==> config.mk <==
export PLATFORM = ihp-sg13g2
export DESIGN_NAME = word_assembly_arb
export DESIGN_NICKNAME = d
export VERILOG_FILES = /design/src/rtl/word_assembly_arb.sv
export SDC_FILE = /design/constraint.sdc
export NUM_CORES = 1
export LEC_CHECK = 0
export BUFFER_PORTS_ARGS = -buffer_cell sg13g2_buf_2
export CELL_PAD_IN_SITES_DETAIL_PLACEMENT = 1
export CELL_PAD_IN_SITES_GLOBAL_PLACEMENT = 1
export CORE_MARGIN = 20
export CORE_UTILIZATION = 50
export CTS_CLUSTER_DIAMETER = 120
export DETAILED_ROUTE_END_ITERATION = 8
export PLACE_DENSITY_LB_ADDON = 0.1
export SLEW_MARGIN = 20
export SYNTH_ARGS = -nofsm -noshare
export SYNTH_HDL_FRONTEND = slang
export SYNTH_SLANG_ARGS = --single-unit
==> constraint.sdc <==
create_clock -name div_8_clk -period 3.5 [get_ports div_8_clk]
set_input_delay 0.175 -clock div_8_clk [delete_from_list [all_inputs] [get_ports div_8_clk]]
set_output_delay 0.175 -clock div_8_clk [all_outputs]
set_load 0.02 [all_outputs]
==> src/rtl/word_assembly_arb.sv <==
// word_assembly_arb: two-channel header-arbitrated byte-to-word assembler with 0xBEEF trailer check.
// Optional WORD_ASSEMBLY_ERR_CNT_EN adds a saturating drop_cnt output.
module word_assembly_arb #(
    parameter int TIMEOUT = 16
) (
    input  logic        div_8_clk,
    input  logic        rst,
    input  logic [7:0]  ch0_data,
    input  logic        ch0_valid,
    output logic        ch0_ready,
    input  logic [7:0]  ch1_data,
    input  logic        ch1_valid,
    output logic        ch1_ready,
    output logic [31:0] word_out,
    output logic        word_valid,
    input  logic        word_ready,
    output logic        word_src,
    output logic        busy
`ifdef WORD_ASSEMBLY_ERR_CNT_EN
    ,
    output logic [7:0]  drop_cnt
`endif
);
    typedef enum logic {IDLE, COLLECT} state_t;
    localparam logic [7:0] TO = 8'(TIMEOUT);

    state_t      state_q, state_d;
    logic        grant_q, grant_d, last_q, last_d;
    logic [1:0]  cnt_q, cnt_d;
    logic [23:0] asm_q, asm_d;
    logic [7:0]  idle_q, idle_d;
    logic [31:0] word_q, word_d;
    logic        wvalid_q, wvalid_d, src_q, src_d;
    logic        h0, h1, tie, win, sel_v, last, rdy, acc, load, drop;
    logic [7:0]  sel_d;
    logic [31:0] full;

    always_comb begin
        state_d = state_q;
        grant_d = grant_q;
        last_d  = last_q;
        cnt_d   = cnt_q;
        asm_d   = asm_q;
        idle_d  = idle_q;
        load    = 1'b0;
        drop    = 1'b0;
        h0      = ch0_valid && ch0_data[7:4] == 4'hA;
        h1      = ch1_valid && ch1_data[7:4] == 4'hA;
        tie     = h0 && h1;
        win     = tie ? ~last_q : h1;
        sel_v   = grant_q ? ch1_valid : ch0_valid;
        sel_d   = grant_q ? ch1_data : ch0_data;
        last    = cnt_q == 2'd3;
        rdy     = !last || !wvalid_q || word_ready;
        acc     = sel_v && rdy;
        full    = {asm_q, sel_d};
        ch0_ready = 1'b1;
        ch1_ready = 1'b1;
        if (state_q == IDLE) begin
            // Tie loser is held off so its header survives to the next frame.
            ch0_ready = !(tie && win);
            ch1_ready = !(tie && !win);
            if (h0 || h1) begin
                state_d = COLLECT;
                grant_d = win;
                last_d  = win;
                asm_d   = {16'h0, win ? ch1_data : ch0_data};
                cnt_d   = 2'd1;
                idle_d  = 8'd0;
            end
        end else begin
            ch0_ready = !grant_q && rdy;
            ch1_ready = grant_q && rdy;
            if (acc) begin
                idle_d = 8'd0;
                asm_d  = full[23:0];
                cnt_d  = cnt_q + 2'd1;
                if (last) begin
                    state_d = IDLE;
                    load    = full[15:0] == 16'hBEEF;
                    drop    = !load;
                end
            end else if (rdy) begin
                // Output-full stalls do not count toward the idle timeout.
                idle_d = idle_q + 8'd1;
                if (idle_d == TO) begin
                    state_d = IDLE;
                    cnt_d   = 2'd0;
                    idle_d  = 8'd0;
                    drop    = 1'b1;
                end
            end
        end
        wvalid_d = load || (wvalid_q && !word_ready);
        word_d   = load ? full : word_q;
        src_d    = load ? grant_q : src_q;
    end

    always_ff @(posedge div_8_clk) begin
        if (rst) begin
            state_q  <= IDLE;
            grant_q  <= 1'b0;
            last_q   <= 1'b1;
            cnt_q    <= 2'd0;
            asm_q    <= 24'h0;
            idle_q   <= 8'd0;
            word_q   <= 32'h0;
            wvalid_q <= 1'b0;
            src_q    <= 1'b0;
        end else begin
            state_q  <= state_d;
            grant_q  <= grant_d;
            last_q   <= last_d;
            cnt_q    <= cnt_d;
            asm_q    <= asm_d;
            idle_q   <= idle_d;
            word_q   <= word_d;
            wvalid_q <= wvalid_d;
            src_q    <= src_d;
        end
    end

`ifdef WORD_ASSEMBLY_ERR_CNT_EN
    logic [7:0] drop_q;
    always_ff @(posedge div_8_clk) begin
        if (rst) drop_q <= 8'd0;
        else if (drop && drop_q != 8'hFF) drop_q <= drop_q + 8'd1;
    end
    assign drop_cnt = drop_q;
`endif

    assign word_out   = word_q;
    assign word_valid = wvalid_q;
    assign word_src   = src_q;
    assign busy       = state_q == COLLECT;
endmodule

==> ihp-sg13g2_excerpts/config.mk <==
# From ihp-sg13g2/config.mk (excerpt)
# A value set with ?= is a default, which the design's own settings replace.
export DONT_USE_CELLS += \
sg13g2_lgcp_1 \
sg13g2_sighold \
sg13g2_slgcp_1 \
sg13g2_dfrbp_2
export IO_PLACER_V ?= Metal2
export IO_PLACER_H ?= Metal3
export CORE_MARGIN ?= 17.5
export PLACE_DENSITY ?= 0.65
export MIN_ROUTING_LAYER    ?= Metal2
export MAX_ROUTING_LAYER    ?= Metal5
==> ihp-sg13g2_excerpts/tech.lef <==
# From ihp-sg13g2/lef/sg13g2_tech.lef (excerpt)
LAYER Metal1
  TYPE ROUTING ;
  DIRECTION HORIZONTAL ;
  PITCH 0.42 ;
  WIDTH 0.16 ;
END Metal1
LAYER Metal2
  TYPE ROUTING ;
  DIRECTION VERTICAL ;
  PITCH 0.48 ;
  WIDTH 0.20 ;
END Metal2
LAYER Metal3
  TYPE ROUTING ;
  DIRECTION HORIZONTAL ;
  PITCH 0.42 ;
  WIDTH 0.20 ;
END Metal3
LAYER Metal4
  TYPE ROUTING ;
  DIRECTION VERTICAL ;
  PITCH 0.48 ;
  WIDTH 0.20 ;
END Metal4
LAYER Metal5
  TYPE ROUTING ;
  DIRECTION HORIZONTAL ;
  PITCH 0.42 ;
  WIDTH 0.20 ;
END Metal5
# From ihp-sg13g2/lef/sg13g2_stdcell.lef (excerpt)
SITE CoreSite
  CLASS CORE ;
  SIZE 0.48 BY 3.78 ;
END CoreSite
==> ihp-sg13g2_excerpts/setRC.tcl <==
# From ihp-sg13g2/setRC.tcl (excerpt)
# Resistance in kohm and capacitance in pF, per um of wire. Final timing uses extracted values instead.
set_layer_rc -layer Metal2 -resistance 2.53519E-03 -capacitance 1.69121E-04
set_layer_rc -layer Metal3 -resistance 1.54329E-03 -capacitance 1.82832E-04
set_layer_rc -layer Metal4 -resistance 6.31424E-04 -capacitance 1.66454E-04
set_layer_rc -layer Metal5 -resistance 6.84051E-04 -capacitance 8.57431E-05
set_wire_rc -signal -resistance 2.07259E-03 -capacitance 1.73072E-04
set_wire_rc -clock -resistance 2.48603E-03 -capacitance 1.44812E-04
==> ihp-sg13g2_excerpts/cells.lib <==
/* Excerpt of the cell library that the flow read, with its values unchanged. Cells: for some kinds
   of gate, the type with the most instances after synthesis. It also covers part of the worst setup
   path after layout. Delay tables are given for some arcs of that path. Everything else is left
   out. */
/* ihp-sg13g2/lib/sg13g2_stdcell_typ_1p20V_25C.lib */
library (sg13g2_stdcell_typ_1p20V_25C) {
  delay_model : table_lookup;
  capacitive_load_unit (1,pf);
  leakage_power_unit : "1pW";
  time_unit : "1ns";
  voltage_unit : "1V";
  nom_temperature : 25;
  nom_voltage : 1.2;
  operating_conditions (sg13g2_stdcell_typ_1p20V_25C) {
    process : 1;
    temperature : 25;
    voltage : 1.2;
  }
  lu_table_template (TIMING_DELAY_7x7ds1) {
    variable_1 : input_net_transition;
    variable_2 : total_output_net_capacitance;
  }
  cell (sg13g2_a21oi_1) {
    area : 9.072;
    cell_leakage_power : 114.477;
    pin (Y) {
      direction : "output";
      function : "!((A1*A2)+B1)";
    }
    pin (A1) {
      direction : "input";
      capacitance : 0.00301392;
    }
    pin (A2) {
      direction : "input";
      capacitance : 0.00304949;
    }
    pin (B1) {
      direction : "input";
      capacitance : 0.00287829;
    }
  }
  cell (sg13g2_buf_1) {
    area : 7.2576;
    pin (X) {
      direction : "output";
      function : "A";
      timing () {
        related_pin : "A";
        timing_sense : positive_unate;
        timing_type : combinational;
        cell_rise (TIMING_DELAY_7x7ds1) {
          index_1 ("0.0186, 0.0966, 0.174, 0.3294, 0.6408, 1.263, 2.5074");
          index_2 ("0.001, 0.0234, 0.039, 0.0648, 0.108, 0.18, 0.3");
          values ( \
            "0.0497009, 0.115315, 0.158891, 0.230819, 0.350969, 0.551218, 0.884669", \
            "0.0829743, 0.149228, 0.192875, 0.26469, 0.385024, 0.585176, 0.91895", \
            "0.103788, 0.170779, 0.214343, 0.286279, 0.406452, 0.606907, 0.940268", \
            "0.132908, 0.202704, 0.246186, 0.317797, 0.437829, 0.63809, 0.971759", \
            "0.172056, 0.249008, 0.292117, 0.363637, 0.483223, 0.683356, 1.01661", \
            "0.224761, 0.315172, 0.358203, 0.429152, 0.5489, 0.747993, 1.08054", \
            "0.295565, 0.406667, 0.45348, 0.525325, 0.64542, 0.845755, 1.1786" \
          );
        }
      }
    }
    pin (A) {
      direction : "input";
      capacitance : 0.00226339;
    }
  }
  cell (sg13g2_dfrbpq_1) {
    area : 48.9888;
    cell_leakage_power : 510.516;
    pin (Q) {
      direction : "output";
      function : "IQ";
    }
    pin (CLK) {
      direction : "input";
      capacitance : 0.00276968;
    }
    pin (D) {
      direction : "input";
      capacitance : 0.00141962;
    }
    pin (RESET_B) {
      direction : "input";
      capacitance : 0.00508666;
    }
    ff (IQ,IQN) {
      clear : "RESET_B'";
      clocked_on : "CLK";
      next_state : "D";
    }
  }
  cell (sg13g2_nor2b_1) {
    area : 9.072;
    cell_leakage_power : 130.258;
    pin (Y) {
      direction : "output";
      function : "!(A+!B_N)";
    }
    pin (A) {
      direction : "input";
      capacitance : 0.00292348;
    }
    pin (B_N) {
      direction : "input";
      capacitance : 0.00226593;
    }
  }
  cell (sg13g2_nor3_2) {
    area : 16.3296;
    pin (Y) {
      direction : "output";
      function : "!(A+B+C)";
      timing () {
        related_pin : "A";
        timing_sense : negative_unate;
        timing_type : combinational;
        cell_fall (TIMING_DELAY_7x7ds1) {
          index_1 ("0.0186, 0.0966, 0.174, 0.3294, 0.6408, 1.263, 2.5074");
          index_2 ("0.001, 0.0468, 0.078, 0.1296, 0.216, 0.36, 0.6");
          values ( \
            "0.0262725, 0.0810748, 0.116136, 0.173623, 0.269644, 0.42869, 0.693746", \
            "0.0566135, 0.128272, 0.165481, 0.22373, 0.319471, 0.478643, 0.74375", \
            "0.0743555, 0.164919, 0.207855, 0.270521, 0.368586, 0.527861, 0.792652", \
            "0.0987933, 0.220839, 0.274707, 0.350323, 0.459083, 0.62431, 0.890151", \
            "0.131998, 0.302776, 0.376038, 0.474456, 0.609862, 0.800712, 1.08347", \
            "0.173993, 0.417637, 0.521407, 0.656807, 0.839378, 1.0822, 1.41932", \
            "0.224347, 0.56549, 0.717142, 0.913593, 1.16654, 1.502, 1.94158" \
          );
        }
      }
    }
    pin (A) {
      direction : "input";
      capacitance : 0.00575969;
    }
    pin (B) {
      direction : "input";
      capacitance : 0.0057518;
    }
    pin (C) {
      direction : "input";
      capacitance : 0.00557185;
    }
  }
}
* Word-level counts from Yosys, hierarchy flattened
Index checks and enable logic that the tools add are counted.
** Word-level totals
- Bits in registers :: 71
- Bits of input ports :: 21
- Output and inout port bits :: 37
- Word-level logic and storage cells :: 74
** Operators by class
- $add $sub $neg :: 2
- Equal/unequal tests :: 8
- Muxes and demuxes :: 28
- Bitwise operators :: 2
- Reductions and logical operators :: 25
** Operator list (number)
- 2-to-1 mux 24 bit :: 3
- 2-to-1 mux 8 bit :: 7
- == test 16 bit (second input constant) :: 1
- 2-to-1 mux 1 bit :: 13
- 2-to-1 mux 2 bit :: 5
- logical AND 1 bit :: 9
- adder 8 x 1 -> 8 bit (second input constant) :: 1
- == test 4 bit (second input constant) :: 2
- == test 8 x 5 -> 1 bit (second input constant) :: 1
- logical NOT 1 bit :: 7
- != test 3 x 1 -> 1 bit (second input constant) :: 2
- AND reduction 2 bit :: 3
- logical OR 1 bit :: 4
- AND reduction 3 bit :: 1
- adder 2 x 1 -> 2 bit (second input constant) :: 1
- == test 2 bit (second input constant) :: 1
- != test 2 x 1 -> 1 bit (second input constant) :: 1
- NOT 1 bit :: 2
- nonzero test 2 bit :: 1

* Logic depth before layout (Yosys ltp)
- Depth after elaboration :: 8
- Mapped depth :: 9
- Gate-level depth less buffers :: 5

* Least setup slack after synthesis
Ideal clock, no wire load.
- Path kind :: reg-to-reg
- From :: register wvalid_q, in the netlist word_valid
- To :: register asm_q[0]
- Setup time :: 0.127 ns
- Data arrival time :: 1.091 ns
- Data required time :: 3.373 ns
- Slack :: 2.281 ns
- Stages on the path, launching flop included :: 8
- Buffers on the path :: 2
- Clock period less this slack :: 1.219 ns
- Cells stage by stage :: dfrbpq_1 > nor2b_2 > a221oi_1 > buf_4 > nor3_2 > buf_8 > nand3b_1 > o21ai_1
** Between the ends
- Word-level cells in the longest chain between the ends :: 6
** RTL lines
- from (decl) :: RTL line 33 : logic wvalid_q, wvalid_d, src_q, src_d;
- from (signal assigned) :: RTL line 118 : wvalid_q <= wvalid_d;
- logical NOT 1 bit :: RTL line 54 : rdy = !last || !wvalid_q || word_ready;
- logical OR 1 bit (2 in series) :: RTL line 54
- logical AND 1 bit :: RTL line 55 : acc = sel_v && rdy;
- != test 2 x 1 -> 1 bit (no source line)
- AND reduction 2 bit (no source line)
- to (signal assigned) :: RTL line 115 : asm_q <= asm_d;
- to (decl) :: RTL line 30 : logic [23:0] asm_q, asm_d;
Every way passes these cells.
A chain may end at the register's enable or synchronous reset.

* Final worst setup path
- From :: register grant_q
- To :: register asm_q[20]
** Between the ends
- Word-level cells in the longest chain between the ends :: 4
** RTL lines
- from (decl) :: RTL line 28 : logic grant_q, grant_d, last_q, last_d;
- from (signal assigned) :: RTL line 112 : grant_q <= grant_d;
- 2-to-1 mux 1 bit :: RTL line 51 : sel_v = grant_q ? ch1_valid : ch0_valid;
- logical AND 1 bit :: RTL line 55
- != test 2 x 1 -> 1 bit (no source line)
- AND reduction 2 bit (no source line)
Every way passes these cells.

* Use of the excerpt's cells after synthesis
** Cells by type
- dfrbpq_1 :: number 71, area 3478.2 µm²
- nor2b_1 :: number 36, area 326.6 µm²
- a21oi_1 :: number 32, area 290.3 µm²
- buf_1 :: number 12, area 87.1 µm²
- nor3_2 :: number 3, area 49.0 µm²
- types not in the excerpt (31) :: number 222, area 2379.9 µm²
- total :: number 376, area 6611.0 µm²

* Cell delays on the worst setup path of the routed design
With extracted wires. A load is pins plus wire; the timer also models wire resistance, so a delay can differ from the table's value at that load.
** Start of the path
- Path kind :: reg-to-reg
- Clock arrival at the launching flip-flop :: 0.3326 ns
** Arcs
- dfrbpq_1 :: pins CLK to Q, edges rise to rise, wire delay to the input 0.0000 ns, input slew 0.0349 ns, load 0.0276 pF, cell delay 0.2409 ns
- buf_1 :: pins A to X, edges rise to rise, wire delay to the input 0.0002 ns, input slew 0.1174 ns, load 0.0423 pF, cell delay 0.2075 ns
- nand2_1 :: pins A to Y, edges rise to fall, wire delay to the input 0.0005 ns, input slew 0.1774 ns, load 0.0099 pF, cell delay 0.1203 ns
- a221oi_1 :: pins B1 to Y, edges fall to rise, wire delay to the input 0.0001 ns, input slew 0.0920 ns, load 0.0348 pF, cell delay 0.4249 ns
- nor3_2 :: pins A to Y, edges rise to fall, wire delay to the input 0.0004 ns, input slew 0.4827 ns, load 0.0106 pF, cell delay 0.1457 ns
- buf_1 :: pins A to X, edges fall to fall, wire delay to the input 0.0001 ns, input slew 0.1042 ns, load 0.0338 pF, cell delay 0.1672 ns
- buf_1 :: pins A to X, edges fall to fall, wire delay to the input 0.0004 ns, input slew 0.1104 ns, load 0.0344 pF, cell delay 0.1702 ns
- buf_1 :: pins A to X, edges fall to fall, wire delay to the input 0.0006 ns, input slew 0.1124 ns, load 0.0308 pF, cell delay 0.1629 ns
- buf_1 :: pins A to X, edges fall to fall, wire delay to the input 0.0003 ns, input slew 0.1016 ns, load 0.0260 pF, cell delay 0.1492 ns
- a22oi_1 :: pins B1 to Y, edges fall to rise, wire delay to the input 0.0003 ns, input slew 0.0872 ns, load 0.0097 pF, cell delay 0.1369 ns
- nor2_1 :: pins B to Y, edges rise to fall, wire delay to the input 0.0002 ns, input slew 0.1222 ns, load 0.0060 pF, cell delay 0.0656 ns
** At the end point
- Data arrival time :: 2.3272 ns
- Data required time :: 3.7119 ns
- Slack :: 1.3847 ns

==> impl_metrics.csv <==
group,metric,value,unit
outcome,status,"complete, but fails checks",
outcome,violations,"fanout limit",
worst_setup_path,worstRegToRegCells,10,
die,coreArea,0.0126,mm^2
global_routing,track_usage,8.01,%
clock_tree,clock_sinks,71,
clock_tree,cts_resized,0,
die,die_x,155,um
clock_tree,cts_tree,"built",
placed_design,placement.cell_area,0.00756,mm^2
synthesis,yosysWarnings,1,
final_layout,n_fill_cell,849,
worst_setup_path,end_kind,"flop",
global_routing,grt_pass1_vias,3228,
worst_setup_path,r2r_end,"asm_q[20]",
clock_tree,clock_latency,0.33,ns
timing,setup_viol,0,
power,p_int,1.48,mW
clock_tree,path_clk_slew,0.03,ns
die,n_tap_cell,0,
timing,period_share,60.4,%
clock_tree,tritoncts.num_buffers,17,
final_layout,fin_nets,546,
worst_setup_path,path_class,"reg2reg",
final_layout,final_area,0.00800,mm^2
final_layout,multi_input_comb_area,0.00273,mm^2
timing,period_needed,2.12,ns
timing,finalClockSkew,0.00399,ns
clock_tree,postCtsSetupBuffers,0,
worst_setup_path,critPathLaunchType,"flop",
placed_design,hpwl,10600,um
global_routing,antenna_found_initial,0,
worst_setup_path,reg2reg_setup_slack,1.38,ns
global_routing,grt_max_degree,17,
synthesis,synth_top_area_share,52.6,%
worst_setup_path,cpPeakStageDelay,0.42,ns
power,p_leak,268,nW
die,pin_count,58,
worst_setup_path,crit_end,"asm_q[20]",
synthesis,ys_seq_area_share,52.6,%
timing,drv_fanout,1,
final_layout,postLayoutCoreUtil,63.6,%
worst_setup_path,critPathMostFrequentCell,"buf_1",
clock_tree,h-tree-depth,4,
drt,first_pass_iters,4,
power,vdd_drop_max,0.00233,V
synthesis,synth_area_per_cell,17.6,um^2
clock_tree,clk_path_buf_depth,2,
timing,tightest_slew,0.483,ns
synthesis,synthDistinctLibCells,36,
timing,rsz0062_at_grt,"false",
power,total_power,1.75,mW
synthesis,netlist_area,0.00661,mm^2
die,dieArea,0.0240,mm^2
power,p_per_area,219,mW/mm^2
worst_setup_path,r2r_start,"grant_q",
global_routing,grt_overflow,0,
placed_design,port_buffers,57,
drt,wire_per_inst,25.5,um
drt,wl,13600,um
power,switchingPower,278,uW
synthesis,synth_area_leaders,"dfrbpq_1 53%, mux2_1 7.1%, nor2b_1 4.9%, a21oi_1 4.4%, nor2_1 3.1%",
synthesis,synth_ff_type,"dfrbpq_1",
final_layout,synthToLayoutAreaGrowth,20.9,%
timing,max_slew_margin,80.7,%
synthesis,synthCells,376,
timing,drv_slew,0,
final_layout,antenna_cells,0,
final_layout,seq_area,0.00348,mm^2
die,fp-row-count,29,
die,fp.dieH,155,um
drt,drc,0,
timing,fin_setup_tns,0,ns
power,pwr-share-seq,63.0,%
worst_setup_path,cp_cell_sequence,"buf_1 -> nand2_1 -> a221oi_1 -> nor3_2 -> buf_1 -> buf_1 -> buf_1 -> buf_1 -> a22oi_1 -> nor2_1",
worst_hold_path,min_path_type,"in2reg",
worst_setup_path,worstPathRequired,3.71,ns
placed_design,place_congestion,0.520,
timing,fmax,0.473,GHz
synthesis,synth_seq_cells,71,
worst_setup_path,cp_max_fo,8,
final_layout,drive_gt1_share,16.7,%
power,pwr-share-comb,4.0,%
clock_tree,hold_buffers,0,
drt,viasPerCell,5.66,
global_routing,grt_first_pass_wirelength,21500,um
job,max-cap-violations,0,
drt,drtIter0Drc,148,
power,p_clk_share,33.0,%
worst_setup_path,worst_ep_arrival_time,2.33,ns
die,initial_core_util,52.6,%
drt,postRouteAntennaNets,0,
timing,hold_viol_final,0,
worst_setup_path,critPathLaunch,"grant_q",
power,netSwitchingFraction,15.8,%
synthesis,synth_top_area_cell,"dfrbpq_1",
clock_tree,clockRootBuffer,"buf_4",
worst_setup_path,slowest_stage,"a221oi_1",
drt,vias,3013,
metal layers:
| metal | up-vias | global-route usage (%) | wire (um) |
|---|---|---|---|
| Metal1 | 1594 | - | - |
| Metal2 | 1352 | 21.5 | 7580 |
| Metal3 | 67 | 11.7 | 5620 |
| Metal4 | 0 | 0.0963 | 354 |
| Metal5 | - | 0 | 0 |
final cells by class:
class	instances	share of cell area (%)
clock inverter	9	0.613
clock buffer	17	4.90
sequential	71	43.5
multi-input combinational	258	34.1
inverter	21	1.45
tie	71	6.44
timing repair buffer	85	9.01
stage by stage:
stage	instances	hold slack (ns)	setup slack, ns
floorplan	446	0.280	2.28
global placement	506	0.266	1.64
detailed placement	506	0.264	1.44
CTS	532	0.0993	1.41
global route	532	0.107	1.22
finish	532	0.120	1.38
kinds of logic after synthesis:
logic type	after synthesis	share of synthesized area (%)
flops	71	52.6
compound gates	79	12.4
buf+inv	46	6.07
other cells	1	0.110
simple gates	153	21.7
mux	26	7.14
power by group through the flow:
stage / Combinational [mW] / Clock (mW) / Sequential (mW)
after floorplan: 0.0473 / 0 / 1.12
after global placement: 0.0656 / 0 / 1.12
after detailed placement: 0.0678 / 0 / 1.12
after CTS: 0.0682 / 0.595 / 1.10
after global routing: 0.0784 / 0.628 / 1.10
final: 0.0702 / 0.579 / 1.11
state kept, by name, indices dropped and copies added, names as in the netlist:
| name | flops |
|---|---|
| idle_q | 8 |
| word_valid | 1 |
| last_q | 1 |
| word_src | 1 |
| cnt_q | 2 |
| grant_q | 1 |
| busy | 1 |
| word_out | 32 |
| asm_q | 24 |
placed cells by master, fill, tap and decap left out, drive strengths merged:
| master | count |
|---|---|
| o21ai | 16 |
| inv | 30 |
| nand3 | 6 |
| or3 | 8 |
| and2 | 4 |
| nand3b | 6 |
| nor3 | 12 |
| nand2 | 22 |
| and4 | 2 |
| dfrbpq | 71 |
| or2 | 5 |
| or4 | 1 |
| mux2 | 26 |
| nor4 | 5 |
| and3 | 1 |
| a221oi | 5 |
| buf | 102 |
| nor2 | 28 |
| nor2b | 37 |
| a21o | 3 |
| a22oi | 17 |
| nand2b | 10 |
| tiehi | 71 |
| a21oi | 38 |
| nand4 | 6 |
how the worst min path moves through the flow:
stage / start / endpoint / slack, ns / cells past startpoint
after floorplan: asm_q[16] / asm_q[16] / 0.28 / 2
after global placement: word_out[4] / word_out[4] / 0.27 / 2
after detailed placement: word_out[14] / word_out[14] / 0.26 / 2
after CTS: word_ready / word_valid / 0.1 / 3
after global routing: word_ready / word_valid / 0.11 / 3
final: word_ready / word_valid / 0.12 / 3
cells in the mapped netlist, types with 8 or more instances:
master / number
nand2b_1: 9
mux2_1: 26
nor2_1: 28
buf_1: 12
dfrbpq_1: 71
nor3_1: 9
nor2b_1: 36
inv_1: 20
a21oi_1: 32
o21ai_1: 16
nand2_1: 21
or3_1: 8
a22oi_1: 17
critical path, delay by kind of cell (launching register included):
family | cells | cell delay, ns
AND/OR/NAND/NOR | 3 | 0.34
buffers and inverters | 5 | 0.86
AO/OA/AOI/OAI | 2 | 0.56
flip-flops | 1 | 0.24
No activity file was read; power rests on OpenSTA's default activity.
